$ cat config.mk
export PLATFORM = ihp-sg13g2
export DESIGN_NAME = auto_drive_sequencer
export DESIGN_NICKNAME = d
export VERILOG_FILES = /design/src/rtl/auto_drive_sequencer.sv
export SDC_FILE = /design/constraint.sdc
export NUM_CORES = 1
export LEC_CHECK = 0
export ABC_AREA = 0
export BUFFER_PORTS_ARGS = -buffer_cell sg13g2_buf_4
export CAP_MARGIN = 20
export CORE_AREA = 30 30 126 119
export DETAILED_ROUTE_END_ITERATION = 6
export DIE_AREA = 0 0 156 149
export SLEW_MARGIN = 20
export SYNTH_ARGS = -nofsm -noshare
export SYNTH_HDL_FRONTEND = slang
export SYNTH_SLANG_ARGS = --single-unit
export TNS_END_PERCENT = 20
$ cat constraint.sdc
create_clock -name sys_clk -period 2.2 [get_ports sys_clk]
set_input_delay 0.11 -clock sys_clk [delete_from_list [all_inputs] [get_ports sys_clk]]
set_output_delay 0.11 -clock sys_clk [all_outputs]
set_load 0.02 [all_outputs]
$ cat src/rtl/auto_drive_sequencer.sv
// Semi-auto drive sequencer: cruises along corridors, turns at dead ends and single openings,
// and waits for a user decision at forks. Motion commands are registered and one-hot.
module auto_drive_sequencer #(
    parameter int TURN_MS = 900,
    parameter int EXIT_MS = 400
) (
    input  logic       sys_clk,
    input  logic       rst,
    input  logic       enable,
    input  logic       ms_tick,
    input  logic       front_detector,
    input  logic       left_detector,
    input  logic       right_detector,
    input  logic       go_cmd,
    input  logic       left_cmd,
    input  logic       right_cmd,
    output logic       move_forward,
    output logic       turn_left,
    output logic       turn_right,
    output logic       fork_wait,
    output logic [2:0] state_code
);

    // state  | meaning
    // IDLE   | disabled, all outputs low
    // CRUISE | driving forward along a corridor
    // WAIT   | fork found, waiting for a user decision
    // TURN   | timed turn toward the latched direction
    // EXIT   | timed forward move clearing the junction, detectors ignored
    typedef enum logic [2:0] {
        IDLE   = 3'd0,
        CRUISE = 3'd1,
        WAIT   = 3'd2,
        TURN   = 3'd3,
        EXIT   = 3'd4
    } state_t;

    localparam logic [15:0] TURN_LD  = 16'(TURN_MS);
    localparam logic [15:0] TURN2_LD = 16'(2 * TURN_MS);
    localparam logic [15:0] EXIT_LD  = 16'(EXIT_MS);

    state_t      state, state_nx;
    logic [15:0] cnt, cnt_nx;
    logic        dir_right, dir_nx;
    logic [1:0]  open_cnt;

    assign open_cnt = {1'b0, ~front_detector} + {1'b0, ~left_detector} + {1'b0, ~right_detector};

    always_comb begin
        state_nx = state;
        cnt_nx   = cnt;
        dir_nx   = dir_right;
        if (!enable) begin
            state_nx = IDLE;
            cnt_nx   = 16'd0;
        end else begin
            case (state)
                IDLE: state_nx = CRUISE;
                CRUISE: begin
                    if (open_cnt >= 2'd2) begin
                        state_nx = WAIT;
                    end else if (open_cnt == 2'd1) begin
                        // a single open side means a forced turn; front-only keeps cruising
                        if (!left_detector) begin
                            state_nx = TURN;
                            cnt_nx   = TURN_LD;
                            dir_nx   = 1'b0;
                        end else if (!right_detector) begin
                            state_nx = TURN;
                            cnt_nx   = TURN_LD;
                            dir_nx   = 1'b1;
                        end
                    end else begin
                        state_nx = TURN;
                        cnt_nx   = TURN2_LD;
                        dir_nx   = 1'b1;
                    end
                end
                WAIT: begin
                    if (go_cmd && !front_detector) begin
                        state_nx = EXIT;
                        cnt_nx   = EXIT_LD;
                    end else if (left_cmd && !left_detector) begin
                        state_nx = TURN;
                        cnt_nx   = TURN_LD;
                        dir_nx   = 1'b0;
                    end else if (right_cmd && !right_detector) begin
                        state_nx = TURN;
                        cnt_nx   = TURN_LD;
                        dir_nx   = 1'b1;
                    end
                end
                TURN, EXIT: begin
                    if (ms_tick) begin
                        if (cnt <= 16'd1) begin
                            state_nx = (state == TURN) ? EXIT : CRUISE;
                            cnt_nx   = (state == TURN) ? EXIT_LD : 16'd0;
                        end else begin
                            cnt_nx = cnt - 16'd1;
                        end
                    end
                end
                default: begin
                    state_nx = IDLE;
                    cnt_nx   = 16'd0;
                end
            endcase
        end
    end

    always_ff @(posedge sys_clk or negedge rst) begin
        if (!rst) begin
            state        <= IDLE;
            cnt          <= 16'd0;
            dir_right    <= 1'b0;
            move_forward <= 1'b0;
            turn_left    <= 1'b0;
            turn_right   <= 1'b0;
            fork_wait    <= 1'b0;
        end else begin
            state        <= state_nx;
            cnt          <= cnt_nx;
            dir_right    <= dir_nx;
            // outputs decoded from the next state so they are valid in the first cycle of each state
            move_forward <= (state_nx == CRUISE) || (state_nx == EXIT);
            turn_left    <= (state_nx == TURN) && !dir_nx;
            turn_right   <= (state_nx == TURN) && dir_nx;
            fork_wait    <= (state_nx == WAIT);
        end
    end

    assign state_code = state;

endmodule

$ cat ihp-sg13g2_excerpts/config.mk
# Some lines of ihp-sg13g2/config.mk
# The design's config.mk overrides what is set with ?=.
export DONT_USE_CELLS += \
sg13g2_lgcp_1 \
sg13g2_sighold \
sg13g2_slgcp_1 \
sg13g2_dfrbp_2
export IO_PLACER_V ?= Metal2
export IO_PLACER_H ?= Metal3
export MIN_ROUTING_LAYER    ?= Metal2
export MAX_ROUTING_LAYER    ?= Metal5
$ cat ihp-sg13g2_excerpts/tech.lef
# Some lines of ihp-sg13g2/lef/sg13g2_tech.lef
LAYER Metal2
  TYPE ROUTING ;
  DIRECTION VERTICAL ;
  PITCH 0.48 ;
  WIDTH 0.20 ;
END Metal2
LAYER Metal3
  TYPE ROUTING ;
  DIRECTION HORIZONTAL ;
  PITCH 0.42 ;
  WIDTH 0.20 ;
END Metal3
LAYER Metal4
  TYPE ROUTING ;
  DIRECTION VERTICAL ;
  PITCH 0.48 ;
  WIDTH 0.20 ;
END Metal4
LAYER Metal5
  TYPE ROUTING ;
  DIRECTION HORIZONTAL ;
  PITCH 0.42 ;
  WIDTH 0.20 ;
END Metal5
# Some lines of ihp-sg13g2/lef/sg13g2_stdcell.lef
SITE CoreSite
  CLASS CORE ;
  SIZE 0.48 BY 3.78 ;
END CoreSite
$ cat ihp-sg13g2_excerpts/setRC.tcl
# Some lines of ihp-sg13g2/setRC.tcl
# Resistance in kohm and capacitance in pF, per um of wire. Final timing uses extracted values instead.
set_layer_rc -layer Metal2 -resistance 2.53519E-03 -capacitance 1.69121E-04
set_layer_rc -layer Metal3 -resistance 1.54329E-03 -capacitance 1.82832E-04
set_layer_rc -layer Metal4 -resistance 6.31424E-04 -capacitance 1.66454E-04
set_layer_rc -layer Metal5 -resistance 6.84051E-04 -capacitance 8.57431E-05
set_wire_rc -signal -resistance 2.07259E-03 -capacitance 1.73072E-04
set_wire_rc -clock -resistance 2.48603E-03 -capacitance 1.44812E-04
$ cat ihp-sg13g2_excerpts/cells.lib
/* Parts of the Liberty data used for synthesis and timing (excerpt, values as in the source). It
   holds, for a selection of cell families, the type with the most instances after synthesis of the
   first run. It also covers part of the worst setup path after synthesis of the first run. Delay
   tables are given for some arcs of that path. Everything else is left out. */
/* ihp-sg13g2/lib/sg13g2_stdcell_typ_1p20V_25C.lib */
library (sg13g2_stdcell_typ_1p20V_25C) {
  delay_model : table_lookup;
  capacitive_load_unit (1,pf);
  leakage_power_unit : "1pW";
  time_unit : "1ns";
  voltage_unit : "1V";
  input_threshold_pct_fall : 50;
  input_threshold_pct_rise : 50;
  nom_temperature : 25;
  nom_voltage : 1.2;
  output_threshold_pct_fall : 50;
  output_threshold_pct_rise : 50;
  slew_lower_threshold_pct_fall : 20;
  slew_lower_threshold_pct_rise : 20;
  slew_upper_threshold_pct_fall : 80;
  slew_upper_threshold_pct_rise : 80;
  operating_conditions (sg13g2_stdcell_typ_1p20V_25C) {
    process : 1;
    temperature : 25;
    voltage : 1.2;
  }
  lu_table_template (TIMING_DELAY_7x7ds1) {
    variable_1 : input_net_transition;
    variable_2 : total_output_net_capacitance;
  }
  cell (sg13g2_a21oi_1) {
    area : 9.072;
    cell_leakage_power : 114.477;
    pin (Y) {
      direction : "output";
      function : "!((A1*A2)+B1)";
      max_capacitance : 0.3;
    }
    pin (A1) {
      direction : "input";
      capacitance : 0.00301392;
      rise_capacitance : 0.00298592;
      fall_capacitance : 0.00304192;
    }
    pin (A2) {
      direction : "input";
      capacitance : 0.00304949;
      rise_capacitance : 0.00309582;
      fall_capacitance : 0.00300316;
    }
    pin (B1) {
      direction : "input";
      capacitance : 0.00287829;
      rise_capacitance : 0.0029488;
      fall_capacitance : 0.00280779;
    }
  }
  cell (sg13g2_buf_8) {
    area : 23.5872;
    pin (X) {
      direction : "output";
      function : "A";
      max_capacitance : 2.4;
      timing () {
        related_pin : "A";
        timing_sense : positive_unate;
        timing_type : combinational;
        cell_fall (TIMING_DELAY_7x7ds1) {
          index_1 ("0.0186, 0.0966, 0.174, 0.3294, 0.6408, 1.263, 2.5074");
          index_2 ("0.001, 0.1872, 0.312, 0.5184, 0.864, 1.44, 2.4");
          values ( \
            "0.0630408, 0.128584, 0.164302, 0.222447, 0.319423, 0.480942, 0.749679", \
            "0.100198, 0.166951, 0.202729, 0.260967, 0.357986, 0.519298, 0.787991", \
            "0.124937, 0.193854, 0.229647, 0.287936, 0.384826, 0.546217, 0.814808", \
            "0.160674, 0.234479, 0.270332, 0.328381, 0.425315, 0.58644, 0.855168", \
            "0.209615, 0.292884, 0.329405, 0.386781, 0.483137, 0.643491, 0.912004", \
            "0.270826, 0.368124, 0.405768, 0.465241, 0.5607, 0.720198, 0.98756", \
            "0.347584, 0.465706, 0.509064, 0.569767, 0.666411, 0.82741, 1.09411" \
          );
        }
      }
    }
    pin (A) {
      direction : "input";
      capacitance : 0.00856578;
      rise_capacitance : 0.00870885;
      fall_capacitance : 0.00842272;
    }
  }
  cell (sg13g2_dfrbpq_1) {
    area : 48.9888;
    cell_leakage_power : 510.516;
    pin (Q) {
      direction : "output";
      function : "IQ";
      max_capacitance : 0.3;
    }
    pin (CLK) {
      direction : "input";
      capacitance : 0.00276968;
      rise_capacitance : 0.00296935;
      fall_capacitance : 0.00253673;
    }
    pin (D) {
      direction : "input";
      capacitance : 0.00141962;
      rise_capacitance : 0.00140953;
      fall_capacitance : 0.00142972;
    }
    pin (RESET_B) {
      direction : "input";
      capacitance : 0.00508666;
      rise_capacitance : 0.00509659;
      fall_capacitance : 0.00507838;
    }
    ff (IQ,IQN) {
      clear : "RESET_B'";
      clocked_on : "CLK";
      next_state : "D";
    }
  }
  cell (sg13g2_o21ai_1) {
    area : 9.072;
    cell_leakage_power : 126.64;
    pin (Y) {
      direction : "output";
      function : "!((A1+A2)*B1)";
      max_capacitance : 0.3;
      timing () {
        related_pin : "A1";
        timing_sense : negative_unate;
        timing_type : combinational;
        cell_rise (TIMING_DELAY_7x7ds1) {
          index_1 ("0.0186, 0.0966, 0.174, 0.3294, 0.6408, 1.263, 2.5074");
          index_2 ("0.001, 0.0234, 0.039, 0.0648, 0.108, 0.18, 0.3");
          values ( \
            "0.0668415, 0.223627, 0.330984, 0.508018, 0.804765, 1.29807, 2.12143", \
            "0.0953483, 0.256032, 0.363672, 0.540956, 0.837477, 1.33134, 2.15476", \
            "0.113884, 0.283765, 0.391799, 0.569293, 0.86581, 1.36012, 2.18272", \
            "0.14018, 0.334521, 0.447091, 0.626565, 0.923634, 1.41808, 2.24234", \
            "0.177062, 0.419033, 0.545726, 0.737104, 1.04045, 1.5361, 2.35958", \
            "0.230108, 0.545586, 0.69841, 0.92049, 1.25197, 1.76604, 2.59242", \
            "0.311662, 0.729801, 0.929623, 1.20332, 1.59581, 2.17108, 3.04503" \
          );
        }
      }
    }
    pin (A1) {
      direction : "input";
      capacitance : 0.00337155;
      rise_capacitance : 0.00346418;
      fall_capacitance : 0.00327892;
    }
    pin (A2) {
      direction : "input";
      capacitance : 0.0033406;
      rise_capacitance : 0.00352754;
      fall_capacitance : 0.00315366;
    }
    pin (B1) {
      direction : "input";
      capacitance : 0.00320963;
      rise_capacitance : 0.00329962;
      fall_capacitance : 0.00311964;
    }
  }
}
**Cells and area after synthesis of the first run, for the excerpt's cell types**

Cells by type:

| cell | number | total area (sq um) |
|---|---|---|
| o21ai_1 | 30 | 272.2 |
| dfrbpq_1 | 24 | 1175.7 |
| a21oi_1 | 15 | 136.1 |
| buf_8 | 2 | 47.2 |
| types not in the excerpt (27) | 117 | 1159.1 |
| total | 188 | 2790.2 |

**Slew, load and delay along the worst setup path after synthesis of the first run**

Ideal clock, no wire load.

- Kind: flip-flop to flip-flop
- Clock arrival at the launching flip-flop: 0.0000 ns

Arc by arc:

| cell | timing arc | edges | slew at the input (ns) | fanout | load (pF) | cell delay (ns) |
|---|---|---|---|---|---|---|
| dfrbpq_1 | CLK to Q | rise to rise | 0.0000 | 9 | 0.0445 | 0.2710 |
| nand2b_2 | A_N to Y | rise to rise | 0.1875 | 3 | 0.0089 | 0.1494 |
| nor2_1 | B to Y | rise to fall | 0.0422 | 5 | 0.0142 | 0.0633 |
| a221oi_1 | B2 to Y | fall to rise | 0.0879 | 4 | 0.0147 | 0.2562 |
| a21oi_2 | A2 to Y | rise to fall | 0.2514 | 7 | 0.0274 | 0.1769 |
| buf_8 | A to X | fall to fall | 0.1226 | 10 | 0.0324 | 0.1199 |
| o21ai_1 | A1 to Y | fall to rise | 0.0313 | 1 | 0.0033 | 0.0876 |
| o21ai_1 | B1 to Y | rise to fall | 0.0761 | 1 | 0.0014 | 0.0479 |

- Data arrival time: 1.1722 ns
- Required time: 2.0777 ns
- Setup slack: 0.9055 ns

==> results by group, run 1 <==
STA
  • Final Critical Period: around 1.7 ns
  • Hold Fails Final Rpt: 0
  • Period utilization: 75.4%
  • Worst Skew: 0.00251 ns
  • Slew Limit Fails: 0
  • Max-fanout violation count: 0
  • Post-route setup TNS: 0 ns
  • Final count of negative-setup-slack endpoints: 0
  • Worst slew pin tran: 0.304 ns
  • Max-slew headroom: 87.9%
  • Unrepaired setup endpoints after global routing: no
  • Fmax: about 600 MHz

Setup path
  • CP arrival: ~1.7 ns
  • Critical Path Fanout Max: 8
  • Worst setup EP type: flop
  • Worst reg2reg setup slack: between 0.5 and 0.6 ns
  • Critical path depth: 7
  • Reg2Reg Depth: 7
  • CP Cell Sequence: buf_1, nor2b_1, nand3_1, a21oi_2, nand3_1, buf_1, o21ai_1
  • Setup crit start kind: flop
  • Start of the worst register-to-register path: state_code[1]
  • Worst Setup EP: cnt[11]
  • Critical Path Start: state_code[1]
  • Critical path buffer and inverter count: 2
  • Crit path largest cell delay: between 0.3 and 0.4 ns
  • Worst path required time: 2.26 ns
  • Slowest CP cell: nand3_1
  • CP top delay family: simple AND/OR/NAND/NOR gates
  • FF-to-FF End: cnt[11]
  • Critical path class: reg2reg

Clocking
  • Hold-fix buffers, CTS: 0
  • Clock Latency Late Sink: 0.19 ns
  • Post-CTS sizing: 0
  • CTS tree: built
  • Max Root-Sink Buffers: 2
  • CTS clk-pin slew, worst paths: approximately 0.040 ns
  • Root buffer cell: buf_4
  • Num CTS Buffers: 5
  • # clock sinks: 24
  • H-Tree Depth: 2
  • Post-CTS setup buffers: 0

Synth
  • Syn Nets: just under 200
  • Synthesis-stage register bit count: 24
  • Synthesized instance count: 188
  • Synth Cell Area: 2790 um^2
  • Cell variety after synth: 31
  • Post-synthesis sequential area ratio: between 40% and 50%
  • Synth warnings: 1
  • Mean area per synthesized cell: about 15 um^2

Detailed routing
  • First-iteration detailed-routing DRC count: 85
  • Total number of vias: between 1,000 and 1,500
  • Routed Antenna Nets: 0
  • DRC viols: 0
  • Routed WL: ~5.2 mm
  • WL per Instance: between 20 and 25 um
  • Vias/cell: 6.54
  • Drt first pass iters: 4

Place
  • Port bufs: 16
  • HPWL after detailed placement: between 4 and 5 mm
  • Routability cong.: about 0.47

Cells and area
  • Most common cell after layout, fill and taps aside: o21ai_1
  • Layout cell share with drive strength beyond 1: about 15%
  • # diodes: 0
  • Nets: ~220
  • Synth-to-Final Area Change: 9.62%
  • Most frequent cells in the layout: o21ai_1 (30), dfrbpq_1 (24), buf_4 (21)

Floorplanning
  • # rows: 23
  • Boundary pin count: 17
  • Tapcells: 0
  • Area of the die: roughly 23,000 um^2
  • CORE AREA: a little over 8000 um^2
  • Initial Util: approximately 34%
  • DIE WIDTH: 156 um
  • Die Y: 149 um

Run status
  • Status: finished, final reports clean

Power
  • P_sw: roughly 480 uW
  • Maximum VDD drop: approximately 6400 uV
  • Gate power share: roughly 38%
  • Static leakage: about 340 nW
  • Cell-internal power: between 1 and 1.5 mW
  • Switching portion of total power: about a third
  • PD cells: slightly below 500 nW/um^2
  • Design Power: around 1.5 mW
  • Seq pwr share: between 50 and 60%
  • Fraction of power consumed by the clock network: a little under an eighth

Min path
  • Hold WC Path Type: in2async

Global routing
  • Initial antenna violation count: 0
  • Largest net degree at the start of global routing: 9
  • First-pass GRT wire length: approximately 8.4 mm
  • Remaining global-route overflow: 0
  • Total track usage: about 3.2%
  • Vias in the first global route: roughly 1,300

Flow run
  • Max-cap violations: 0
==> kinds of logic after synthesis <==
group | share of synthesized area (%)
and+or+nand+nor | 27.6
AOI/OAI and AO/OA | 22.5
DFF | 42.1
buffers and inverters | 6.05
xor gates and xnor gates | 1.04
muxes | 0.650
==> layer usage <==
layer / vias to the layer above / GRT usage, % / wire (um)
Metal1: 734 / - / -
Metal2: 635 / 7.90 / 2700
Metal3: 16 / 5.05 / 2370
Metal4: 2 / 0 / 129
Metal5: - / 0 / 12
==> registers in the layout (all words and copies together) (netlist names) <==
signal	cells
turn_left	1
turn_right	1
state_code	3
cnt	16
dir_right	1
move_forward	1
fork_wait	1
==> layout make-up <==
class	count	area (um^2)
Fill cell	553	5250
Multi-Input combinational cell	146	1450
Sequential cell	24	1180
Timing Repair Buffer	26	305
Clock buffer	5	72.6
Inverter	11	59.9
==> cell usage after synthesis <==
cell type / count / area share, %
o21ai_1: 30 / 9.8
dfrbpq_1: 24 / 42
a21oi_1: 15 / 4.9
and3_1: 1 / 0.46
nor2_2: 1 / 0.39
nor2_1: 12 / 3.1
nor4_1: 2 / 0.78
nand2b_2: 2 / 1.0
or3_1: 2 / 0.91
a21oi_2: 2 / 1.0
xnor2_1: 1 / 0.52
and2_1: 7 / 2.3
buf_2: 2 / 0.65
nand2_1: 14 / 3.6
xor2_1: 1 / 0.52
or2_1: 4 / 1.3
nor4_2: 4 / 3.1
inv_1: 11 / 2.1
nor2b_2: 2 / 0.91
nand3_1: 11 / 3.6
and4_1: 1 / 0.52
a22oi_1: 9 / 3.5
a221oi_1: 2 / 1.0
buf_8: 2 / 1.7
nor3_1: 6 / 2.0
nor2b_1: 7 / 2.3
a21o_1: 5 / 2.3
nand2b_1: 3 / 0.98
mux2_1: 1 / 0.65
buf_4: 3 / 1.6
nand4_1: 1 / 0.39
==> worst register-to-register path, stage delays in order, from the launching register on <==
cell and delay, ns:
dfrbpq_1 0.19, buf_1 0.15, nor2b_1 0.19, nand3_1 0.31, a21oi_2 0.23, nand3_1 0.15, buf_1 0.19, o21ai_1 0.12
==> power by group through the flow <==
stage | Sequential [mW] | Combinational, mW | Clock (mW)
2_1_floorplan | 0.783 | 0.431 | 0
3_3_place_gp | 0.775 | 0.568 | 0
3_5_place_dp | 0.776 | 0.569 | 0
4_1_cts | 0.767 | 0.574 | 0.179
5_1_grt | 0.776 | 0.638 | 0.191
6_report | 0.766 | 0.576 | 0.174
==> worst min path at each step <==
stage | startpoint | endpoint | slack (ns) | cells after the start
6_report | rst | cnt[13] | 0.09 | 1
5_1_grt | rst | cnt[13] | 0.08 | 1
4_1_cts | rst | cnt[13] | 0.08 | 1
3_5_place_dp | cnt[15] | cnt[15] | 0.27 | 2
3_3_place_gp | cnt[15] | cnt[15] | 0.27 | 2
2_1_floorplan | rst | cnt[0] | 0.21 | 0
==> stage by stage <==
| stage | instance area (um^2) | utilization [%] | std cells | hold WS (ns) | setup slack, ns |
|---|---|---|---|---|---|
| 2_1_floorplan | 2790 | - | 188 | 0.207 | 0.906 |
| 3_3_place_gp | 2990 | 36.0 | 207 | 0.265 | 0.586 |
| 3_5_place_dp | 2990 | 36.0 | 207 | 0.267 | 0.569 |
| 4_1_cts | 3060 | 36.8 | 212 | 0.0828 | 0.551 |
| 5_1_grt | 3060 | 36.8 | 212 | 0.0770 | 0.380 |
| 6_report | 3060 | 36.8 | 212 | 0.0868 | 0.542 |
Power figures use the tool's default switching activity.
==> run 2, diff against run 1 <==
clock period = 1.5 ns   (was 2.2 ns; I/O delays follow)
==> run 2 against run 1 <==
Critical path depth is 3 higher. Largest power group unchanged. Maximum frequency is 21% higher. Sequential power is 48% higher. Sequential share of layout area is 1.1 points lower. Count of clock-buffer cells in the layout stayed put. Largest cell class unchanged. Setup slack worse by 0.41 ns. Clock skew is 0.0043 ns higher. Register-to-register slack worse by 0.41 ns.
==> results by group, run 2 (synthesis gave the netlist of run 1 again) <==
Run status
  • Status: finished, final reports clean (unchanged)

Detailed routing
  • First-iteration detailed-routing DRC count: 77 (was 85)
  • Drt first pass iters: 4 (unchanged)
  • Vias/cell: 6.60 (was 6.54)
  • Routed wl Metal3: 2.49 mm (was 2.37 mm)
  • DRC viols: 0 (unchanged)
  • Metal4 WL: 72 um (was 129 um)
  • Routed Antenna Nets: 0 (unchanged)
  • Total number of vias: 1,458 (was 1,387)
  • Routed WL: 5.46 mm (was 5.21 mm)
  • WL per Instance: 24.7 um (was 24.6 um)
  • Wl on Metal2: 2.90 mm (was 2.70 mm)

STA
  • Max-fanout violation count: 0 (unchanged)
  • Fmax: 729 MHz (was 603 MHz)
  • Post-route setup TNS: 0 ns (unchanged)
  • Final Worst Setup Slack: 0.129 ns (was 0.542 ns)
  • Period utilization: 91.4% (was 75.4%)
  • Hold Fails Final Rpt: 0 (unchanged)
  • Unrepaired setup endpoints after global routing: no (unchanged)
  • Final Critical Period: 1.37 ns (was 1.66 ns)
  • Worst Skew: 0.00676 ns (was 0.00251 ns)
  • Max-slew headroom: 89.7% (was 87.9%)
  • Final count of negative-setup-slack endpoints: 0 (unchanged)
  • Slew Limit Fails: 0 (unchanged)
  • Worst slew pin tran: 0.258 ns (was 0.304 ns)

Power
  • Maximum VDD drop: 4180 uV (was 6380 uV)
  • PD cells: 728 nW/um^2 (was 496 nW/um^2)
  • Static leakage: 333 nW (was 338 nW)
  • Design Power: 2.29 mW (was 1.52 mW)

Clocking
  • CTS tree: built (unchanged)
  • H-Tree Depth: 2 (unchanged)
  • Hold-fix buffers, CTS: 0 (unchanged)
  • Clock Latency Late Sink: 0.20 ns (was 0.19 ns)
  • CTS clk-pin slew, worst paths: 0.05 ns (was 0.04 ns)
  • Post-CTS setup buffers: 0 (unchanged)
  • # clock sinks: 24 (unchanged)
  • Num CTS Buffers: 5 (unchanged)
  • Root buffer cell: buf_4 (unchanged)
  • Post-CTS sizing: 0 (unchanged)
  • Max Root-Sink Buffers: 2 (unchanged)

Setup path
  • FF-to-FF End: cnt[8] (was cnt[11])
  • Worst reg2reg setup slack: 0.13 ns (was 0.54 ns)
  • Setup crit start kind: flop (unchanged)
  • Reg2Reg Depth: 10 (was 7)
  • Critical path class: reg2reg (unchanged)
  • Worst path required time: 1.57 ns (was 2.26 ns)
  • Critical Path Start: state_code[1] (unchanged)
  • Start of the worst register-to-register path: state_code[1] (unchanged)
  • Critical Path Fanout Max: 6 (was 8)
  • CP arrival: 1.44 ns (was 1.72 ns)
  • Worst setup EP type: flop (unchanged)
  • Worst Setup EP: cnt[8] (was cnt[11])

Place
  • Routability cong.: 0.463 (was 0.467)
  • HPWL after detailed placement: 4.29 mm (was 4.15 mm)
  • DP Cell Count: 212 (was 207)
  • Placement Setup Slack: 0.0904 ns (was 0.569 ns)
  • Port bufs: 16 (unchanged)

Cells and area
  • Most common cell after layout, fill and taps aside: o21ai_1 (unchanged)
  • Layout cell share with drive strength beyond 1: 16.3% (was 15.1%)
  • Most frequent cells in the layout: o21ai_1 (30), dfrbpq_1 (24), buf_4 (21) (unchanged)
  • # diodes: 0 (unchanged)
  • Nets: 233 (was 224)
  • Largest register FFs: 16 (unchanged)
  • Synth-to-Final Area Change: 12.7% (was 9.62%)
  • Biggest register: cnt (unchanged)
  • Final std cells w/o fill: 221 (was 212)

Global routing
  • Total track usage: 3.31% (was 3.16%)
  • Initial antenna violation count: 0 (unchanged)
  • Vias in the first global route: 1,454 (was 1,348)
  • First-pass GRT wire length: 8.86 mm (was 8.37 mm)
  • Largest net degree at the start of global routing: 9 (unchanged)
  • Remaining global-route overflow: 0 (unchanged)

Floorplanning
  • CORE AREA: 8300 um^2 (unchanged)
  • Boundary pin count: 17 (unchanged)
  • # rows: 23 (unchanged)
  • Tapcells: 0 (unchanged)
  • Area of the die: 23,200 um^2 (unchanged)
  • Die Y: 149 um (unchanged)
  • Initial Util: 33.6% (unchanged)
  • DIE WIDTH: 156 um (unchanged)

Flow run
  • Max-cap violations: 0 (unchanged)

Min path
  • Hold WC Path Type: in2reg (was in2async)
## run 2: cell types whose count changed in the layout (fill, tap and decap cells not counted)
cell   delta
buf_8     +1
buf_1     +5
buf_2     +3
## run 2: cell type report
cell class / instances / area, um^2
multi-input combinational: 146 / 1450
fill: 555 / 5160
timing repair buffer: 35 / 392
clock buffer: 5 / 72.6
sequential: 24 / 1180
inverter: 11 / 59.9
## run 2: through the flow
stage | util [%] | area, um^2 | hold slack (ns)
after global routing | 37.9 | 3150 | 0.0754
after detailed placement | 36.6 | 3040 | 0.267
after floorplan | - | 2790 | 0.172
final | 37.9 | 3150 | 0.0696
after CTS | 37.5 | 3110 | 0.0629
after global placement | 36.6 | 3040 | 0.267
## run 2: per-layer routing
layer	share of wire, %	global-route usage, %
Metal2	53	8.23
Metal3	46	5.32
Metal4	1.3	0
Metal5	0	0
## run 2: worst min-delay path by stage
| stage | start | endpoint | slack, ns | cells after the start |
|---|---|---|---|---|
| final | enable | cnt[2] | 0.07 | 3 |
| after global routing | rst | cnt[0] | 0.08 | 1 |
| after CTS | enable | cnt[2] | 0.06 | 3 |
| after detailed placement | cnt[15] | cnt[15] | 0.27 | 2 |
| after global placement | cnt[15] | cnt[15] | 0.27 | 2 |
| after floorplan | rst | cnt[0] | 0.17 | 0 |
## run 2: power by group
part,switching (mW),total [mW],internal [mW]
combinational,0.517,0.898,0.381
clock,0.137,0.260,0.123
sequential,0.0833,1.13,1.05
## run 2: critical path, cell delays in order (launching register included)
cell and delay (ns):
dfrbpq_1 0.22, buf_1 0.15, inv_1 0.06, nor4_2 0.15, a221oi_1 0.11, buf_2 0.12, a21oi_2 0.10, buf_2 0.11
buf_2 0.09, nor2_1 0.04, a22oi_1 0.09
